$ cat config.mk
export PLATFORM = asap7
export DESIGN_NAME = alu_mul_seq_flat
export DESIGN_NICKNAME = d
export VERILOG_FILES = /design/src/rtl/alu_mul_seq_if.sv /design/src/rtl/alu_mul_seq.sv /design/src/flat_wrapper.sv
export SDC_FILE = /design/constraint.sdc
export NUM_CORES = 1
export LEC_CHECK = 0
export BUFFER_PORTS_ARGS = -buffer_cell BUFx2_ASAP7_75t_R
export CAP_MARGIN = 20
export CORE_MARGIN = 1
export CORE_UTILIZATION = 40
export CORNER = TC
export DETAILED_ROUTE_END_ITERATION = 12
export PLACE_DENSITY_LB_ADDON = 0.1
export REMOVE_ABC_BUFFERS = 1
export SETUP_SLACK_MARGIN = 5.0
export SYNTH_ARGS = -nofsm -noshare
export SYNTH_HDL_FRONTEND = slang
export SYNTH_SLANG_ARGS = --single-unit
$ cat constraint.sdc
# times in ps, capacitances in fF
create_clock -name clk -period 340 [get_ports clk]
set_clock_uncertainty 5 [all_clocks]
set_input_delay 68 -clock clk [delete_from_list [all_inputs] [get_ports clk]]
set_output_delay 68 -clock clk [all_outputs]
set_load 2 [all_outputs]
$ cat src/rtl/alu_mul_seq_if.sv
// Bundle of the multiplier request/result handshake and the shared-ALU bus.
// The slave modport is the multiplier controller. The master modport is the
// execute stage, which issues requests and supplies the ALU result.
interface alu_mul_seq_if #(
   parameter int DATA_WIDTH = 32
) ();
   logic                  start;
   logic [DATA_WIDTH-1:0] mcand;
   logic [DATA_WIDTH-1:0] mplier;
   logic                  busy;
   logic                  done;
   logic [DATA_WIDTH-1:0] product;
   logic                  alu_req;
   logic [DATA_WIDTH-1:0] alu_op1;
   logic [DATA_WIDTH-1:0] alu_op2;
   logic [2:0]            alu_ctrl;
   logic [DATA_WIDTH-1:0] alu_out;

   modport slave (
      input  start, mcand, mplier, alu_out,
      output busy, done, product, alu_req, alu_op1, alu_op2, alu_ctrl
   );

   modport master (
      output start, mcand, mplier, alu_out,
      input  busy, done, product, alu_req, alu_op1, alu_op2, alu_ctrl
   );
endinterface

$ cat src/rtl/alu_mul_seq.sv
// Sequential shift-add multiplier that borrows the shared integer ALU.
// Each set multiplier bit costs one ADD cycle (acc += mcand). Every bit
// position costs one SHL cycle (mcand <<= 1). product is the low DATA_WIDTH
// bits of mcand*mplier.
// Optional build macro ALU_MUL_SEQ_EARLY_EXIT_EN: stop shifting once no set
// multiplier bits remain, and finish immediately for a zero multiplier.
module alu_mul_seq #(
   parameter int DATA_WIDTH = 32
) (
   input logic           clk,
   input logic           rst_n,
   alu_mul_seq_if.slave  bus
);
   localparam int CNT_W = $clog2(DATA_WIDTH);

   localparam logic [2:0] CTRL_ADD = 3'b000;
   localparam logic [2:0] CTRL_SHL = 3'b100;

   typedef enum logic [1:0] {
      ST_IDLE,
      ST_ADD,
      ST_SHL,
      ST_DONE
   } state_t;

   state_t                state_reg, state_next;
   logic [DATA_WIDTH-1:0] acc_reg;
   logic [DATA_WIDTH-1:0] mcand_reg;
   logic [DATA_WIDTH-1:0] mplier_reg;
   logic [CNT_W-1:0]      cnt_reg;
   logic                  shl_last;

`ifdef ALU_MUL_SEQ_EARLY_EXIT_EN
   // Finish once the remaining multiplier bits are all zero. The counter term
   // can never fire first, because by then every bit has been shifted out.
   assign shl_last = ((mplier_reg >> 1) == '0) || (cnt_reg == CNT_W'(DATA_WIDTH - 1));
`else
   // Always walk every bit position of the multiplier.
   assign shl_last = (cnt_reg == CNT_W'(DATA_WIDTH - 1));
`endif

   assign bus.product = acc_reg;

   // State register. Reset drops any in-flight operation.
   always_ff @(posedge clk) begin
      if (!rst_n) begin
         state_reg <= ST_IDLE;
      end else begin
         state_reg <= state_next;
      end
   end

   // Next-state decode plus ALU steering and status outputs.
   always_comb begin
      state_next   = state_reg;
      bus.busy     = 1'b0;
      bus.alu_req  = 1'b0;
      bus.done     = 1'b0;
      bus.alu_op1  = '0;
      bus.alu_op2  = '0;
      bus.alu_ctrl = CTRL_ADD;
      case (state_reg)
         ST_IDLE: begin
            if (bus.start) begin
`ifdef ALU_MUL_SEQ_EARLY_EXIT_EN
               if (bus.mplier == '0) begin
                  state_next = ST_DONE;
               end else begin
                  state_next = bus.mplier[0] ? ST_ADD : ST_SHL;
               end
`else
               state_next = bus.mplier[0] ? ST_ADD : ST_SHL;
`endif
            end
         end
         ST_ADD: begin
            bus.busy    = 1'b1;
            bus.alu_req = 1'b1;
            bus.alu_op1 = acc_reg;
            bus.alu_op2 = mcand_reg;
            state_next  = ST_SHL;
         end
         ST_SHL: begin
            bus.busy     = 1'b1;
            bus.alu_req  = 1'b1;
            bus.alu_op1  = mcand_reg;
            bus.alu_op2  = DATA_WIDTH'(1);
            bus.alu_ctrl = CTRL_SHL;
            if (shl_last) begin
               state_next = ST_DONE;
            end else begin
               // Bit 1 becomes the next bit 0 after this cycle's shift.
               state_next = mplier_reg[1] ? ST_ADD : ST_SHL;
            end
         end
         ST_DONE: begin
            bus.done   = 1'b1;
            state_next = ST_IDLE;
         end
         default: begin
            state_next = ST_IDLE;
         end
      endcase
   end

   // Operand capture and accumulation of the ALU results.
   always_ff @(posedge clk) begin
      if (!rst_n) begin
         acc_reg    <= '0;
         mcand_reg  <= '0;
         mplier_reg <= '0;
         cnt_reg    <= '0;
      end else begin
         case (state_reg)
            ST_IDLE: begin
               if (bus.start) begin
                  acc_reg    <= '0;
                  mcand_reg  <= bus.mcand;
                  mplier_reg <= bus.mplier;
                  cnt_reg    <= '0;
               end
            end
            ST_ADD: begin
               acc_reg <= bus.alu_out;
            end
            ST_SHL: begin
               mcand_reg  <= bus.alu_out;
               mplier_reg <= mplier_reg >> 1;
               if (!shl_last) begin
                  cnt_reg <= cnt_reg + CNT_W'(1);
               end
            end
            default: begin
            end
         endcase
      end
   end
endmodule

$ cat src/flat_wrapper.sv
// flat-port wrapper written by rule: the top's interface ports become plain ports
module alu_mul_seq_flat 
#(
   parameter int DATA_WIDTH = 32
)
  (clk, rst_n, bus_start, bus_mcand, bus_mplier, bus_alu_out, bus_busy, bus_done, bus_product, bus_alu_req, bus_alu_op1, bus_alu_op2, bus_alu_ctrl);
  alu_mul_seq_if #(.DATA_WIDTH(DATA_WIDTH)) bus_i ();
  input logic clk;
  input logic rst_n;
  input wire logic [$bits(bus_i.start)-1:0] bus_start;
  input wire logic [$bits(bus_i.mcand)-1:0] bus_mcand;
  input wire logic [$bits(bus_i.mplier)-1:0] bus_mplier;
  input wire logic [$bits(bus_i.alu_out)-1:0] bus_alu_out;
  output wire logic [$bits(bus_i.busy)-1:0] bus_busy;
  output wire logic [$bits(bus_i.done)-1:0] bus_done;
  output wire logic [$bits(bus_i.product)-1:0] bus_product;
  output wire logic [$bits(bus_i.alu_req)-1:0] bus_alu_req;
  output wire logic [$bits(bus_i.alu_op1)-1:0] bus_alu_op1;
  output wire logic [$bits(bus_i.alu_op2)-1:0] bus_alu_op2;
  output wire logic [$bits(bus_i.alu_ctrl)-1:0] bus_alu_ctrl;
  assign bus_i.start = bus_start;
  assign bus_i.mcand = bus_mcand;
  assign bus_i.mplier = bus_mplier;
  assign bus_i.alu_out = bus_alu_out;
  assign bus_busy = bus_i.busy;
  assign bus_done = bus_i.done;
  assign bus_product = bus_i.product;
  assign bus_alu_req = bus_i.alu_req;
  assign bus_alu_op1 = bus_i.alu_op1;
  assign bus_alu_op2 = bus_i.alu_op2;
  assign bus_alu_ctrl = bus_i.alu_ctrl;
  alu_mul_seq #(.DATA_WIDTH(DATA_WIDTH)) u_core (.clk(clk), .rst_n(rst_n), .bus(bus_i));
endmodule
==> flow_metrics.env <==
export IMPL_crit_fanout=17
export IMPL_rrSetupSlack_ps=32
export IMPL_clock_latency_ps=66
export IMPL_fin_total_pwr_mw=0.916
export IMPL_whs_ps=35.0
export IMPL_ctsHoldBuffers=0
export IMPL_placedCellCount=911
export IMPL_die_area_sq_um=261
export IMPL_whs_path_depth=2
export IMPL_synth_area_sq_um=80.0
export IMPL_path_buf_inv=2
export IMPL_maxSlewViolCount=0
export IMPL_place_gp_congestion=0.547
export IMPL_clk_path_buf_depth=2
export IMPL_fin_util=0.492
export IMPL_final_cell_area_sq_um=97.4
export IMPL_avgSynthCellArea_sq_um=0.121
export IMPL_seq_area_frac_synth=0.372
export IMPL_status="finished clean"
export IMPL_holdPathEnd="u_core.cnt_reg[0]"
export IMPL_r2r_start="u_core.state_reg[1]"
export IMPL_start_kind="flop"
export IMPL_die_width_um=16.1
export IMPL_r2r_end="u_core.cnt_reg[2]"
export IMPL_r2r_cells=6
export IMPL_grt_pass1_vias=6326
export IMPL_core_sq_um=198
export IMPL_grt_max_degree=70
export IMPL_ctsRootBufferMaster="BUFx4"
export IMPL_grt_ovfl_total=0
export IMPL_viasPerCell=7.23
export IMPL_yosys_warnings=1
export IMPL_pin_count=201
export IMPL_setup_ws_ps=2.79
export IMPL_endpoint_kind="output port"
export IMPL_cp_cell_sequence="NAND2x2 > BUFx6f > OAI22x1 > BUFx2"
export IMPL_required_ps=267
export IMPL_maxCapViolations=0
export IMPL_drt_m2_wl_um=839
export IMPL_drive_gt1_frac=0.425
export IMPL_clock_sinks=102
export IMPL_seqCellArea_sq_um=29.8
export IMPL_critPathTopFamily="flip-flops"
export IMPL_path_class="reg2out"
export IMPL_first_iter_violations=232
export IMPL_hold_viol=0
export IMPL_p_leak_nw=89.2
export IMPL_numCtsBuffers=9
export IMPL_dp_hpwl_um=1410
export IMPL_route_detailed_drc=0
export IMPL_clk_pin_slew_ps=28
export IMPL_rows=52
export IMPL_rsz0062_at_grt="yes"
export IMPL_htreeDepth=3
export IMPL_ant_nets=0
export IMPL_max_stage_delay_ps=79
export IMPL_multi_input_area_sq_um=41.5
export IMPL_dpl_worst_slack_ps=34.0
export IMPL_grt_pass1_wl_um=3210
export IMPL_start_util=0.405
export IMPL_relSlewSlack=0.569
export IMPL_m4_length_um=197
export IMPL_area_delta_synth_final_pct=21.6
export IMPL_cp_slowest_cell="DFFHQNx2"
export IMPL_period_minus_slack_ps=337
export IMPL_min_from="rst_n"
export IMPL_fmax_mhz=2970
export IMPL_critPathArrivalTime_ps=264
export IMPL_track_usage=0.0940
export IMPL_io_buffers=198
export IMPL_nFillCells=1093
export IMPL_synth_seq_cells=102
export IMPL_detail_route_wl_per_cell_um=2.19
export IMPL_first_pass_iters=4
export IMPL_min_path_type="in2reg"
export IMPL_synth_cell_types=26
export IMPL_insertedDiodeCount=0
export IMPL_tightest_slew_ps=138
export IMPL_dpl_cell_area_sq_um=94.0
export IMPL_fin_crit_sh=0.992
export IMPL_power_density_nw_per_um2=9410
export IMPL_finalSetupViolCount=0
export IMPL_cts_tree="built"
export IMPL_finalNetCount=922
export IMPL_finalSetupTns_ps=0
export IMPL_dr_total_vias=6738
export IMPL_final_cells=932
export IMPL_die_height_um=16.1
export IMPL_dr_wl_m3_um=903
export IMPL_synthCells=659
export IMPL_drt_total_wl_um=2040
export IMPL_irDropWorstVdd_mv=3.01
## how the worst max path moves through the flow
stage / from / endpoint / slack [ps] / cells after the start
floorplan: u_core.state_reg[0] / bus_alu_req / -452 / 3
global placement: u_core.state_reg[0] / bus_alu_op1[29] / 39 / 5
detailed placement: u_core.state_reg[0] / bus_alu_op1[21] / 34 / 5
CTS: u_core.state_reg[0] / bus_alu_ctrl[2] / 2 / 4
global route: u_core.state_reg[1] / bus_alu_op1[21] / -7 / 5
finish: u_core.state_reg[0] / bus_alu_op1[12] / 3 / 4
## metal layers
metal,share of wire,track usage,vias up
M3,0.44,0.172,471
M5,0.050,0.0351,2
M1,-,-,2612
M2,0.41,0.227,3539
M7,0,0,-
M6,0,0,0
M4,0.096,0.0276,114
## what timing repair did
action | 4_1_cts | 5_1_grt
gates cloned | 1 | 0
resized for setup | 18 | 5
pin swaps | 1 | 1
setup buffers | 4 | 0
setup endpoints to repair | 68 | 68
## cells in the mapped netlist (all sizes together)
master,count,area [sq um]
OAI21,3,0.350
AND2,35,3.06
OR3,3,0.262
OA21,6,0.612
TIELO,1,0.0437
OA211,65,7.58
AND5,2,0.233
BUF,70,5.67
NAND2,66,5.83
AND3,64,5.60
OAI22,32,4.67
DFFHQN,102,29.7
INV,70,3.12
AOI21,1,0.117
AO32,33,3.85
AO21,69,6.05
OR2,1,0.0875
NOR2,35,3.06
AND4,1,0.102
## cells in the final DEF, fill, tap and decap left out, types with 7 or more instances in the layout
cell and n:
BUFx3 16, AND2x2 35, INVx1 67, DFFHQNx1 101, BUFx4 9, AND3x1 64, BUFx6f 7, NOR2x1 35
BUFx2 196, AO32x1 33, OAI22x1 32, OA211x2 65, AO21x1 68, NAND2x1 64
## kinds of logic after synthesis
logic type,synth area share
compound gates,0.290
flops,0.372
other cells,0.000546
simple gates,0.228
buf+inv,0.110
## layout make-up
| type | instances | share of cell area |
|---|---|---|
| repair buffers | 222 | 0.181 |
| clock buffers | 16 | 0.0229 |
| tie cells | 2 | 0.000898 |
| inverters | 70 | 0.0323 |
| well taps | 104 | 0.0311 |
| multi-input cells | 416 | 0.426 |
| flip-flops and latches | 102 | 0.306 |
## worst register-to-register path, stage delays in order (launching register included)
cell	delay (ps)
DFFHQNx1	67
BUFx6f	28
BUFx3	27
AO21x2	49
BUFx6f	42
OR3x1	60
AO32x1	32
## power breakdown
| group | internal, mW | leakage [nW] | switching, mW | total, mW |
|---|---|---|---|---|
| logic | 0.117 | 63.3 | 0.127 | 0.244 |
| clock network | 0.125 | 2.98 | 0.116 | 0.241 |
| registers | 0.398 | 23.0 | 0.0322 | 0.430 |
| total | 0.640 | 89.2 | 0.275 | 0.916 |
Power figures use the tool's default switching activity.
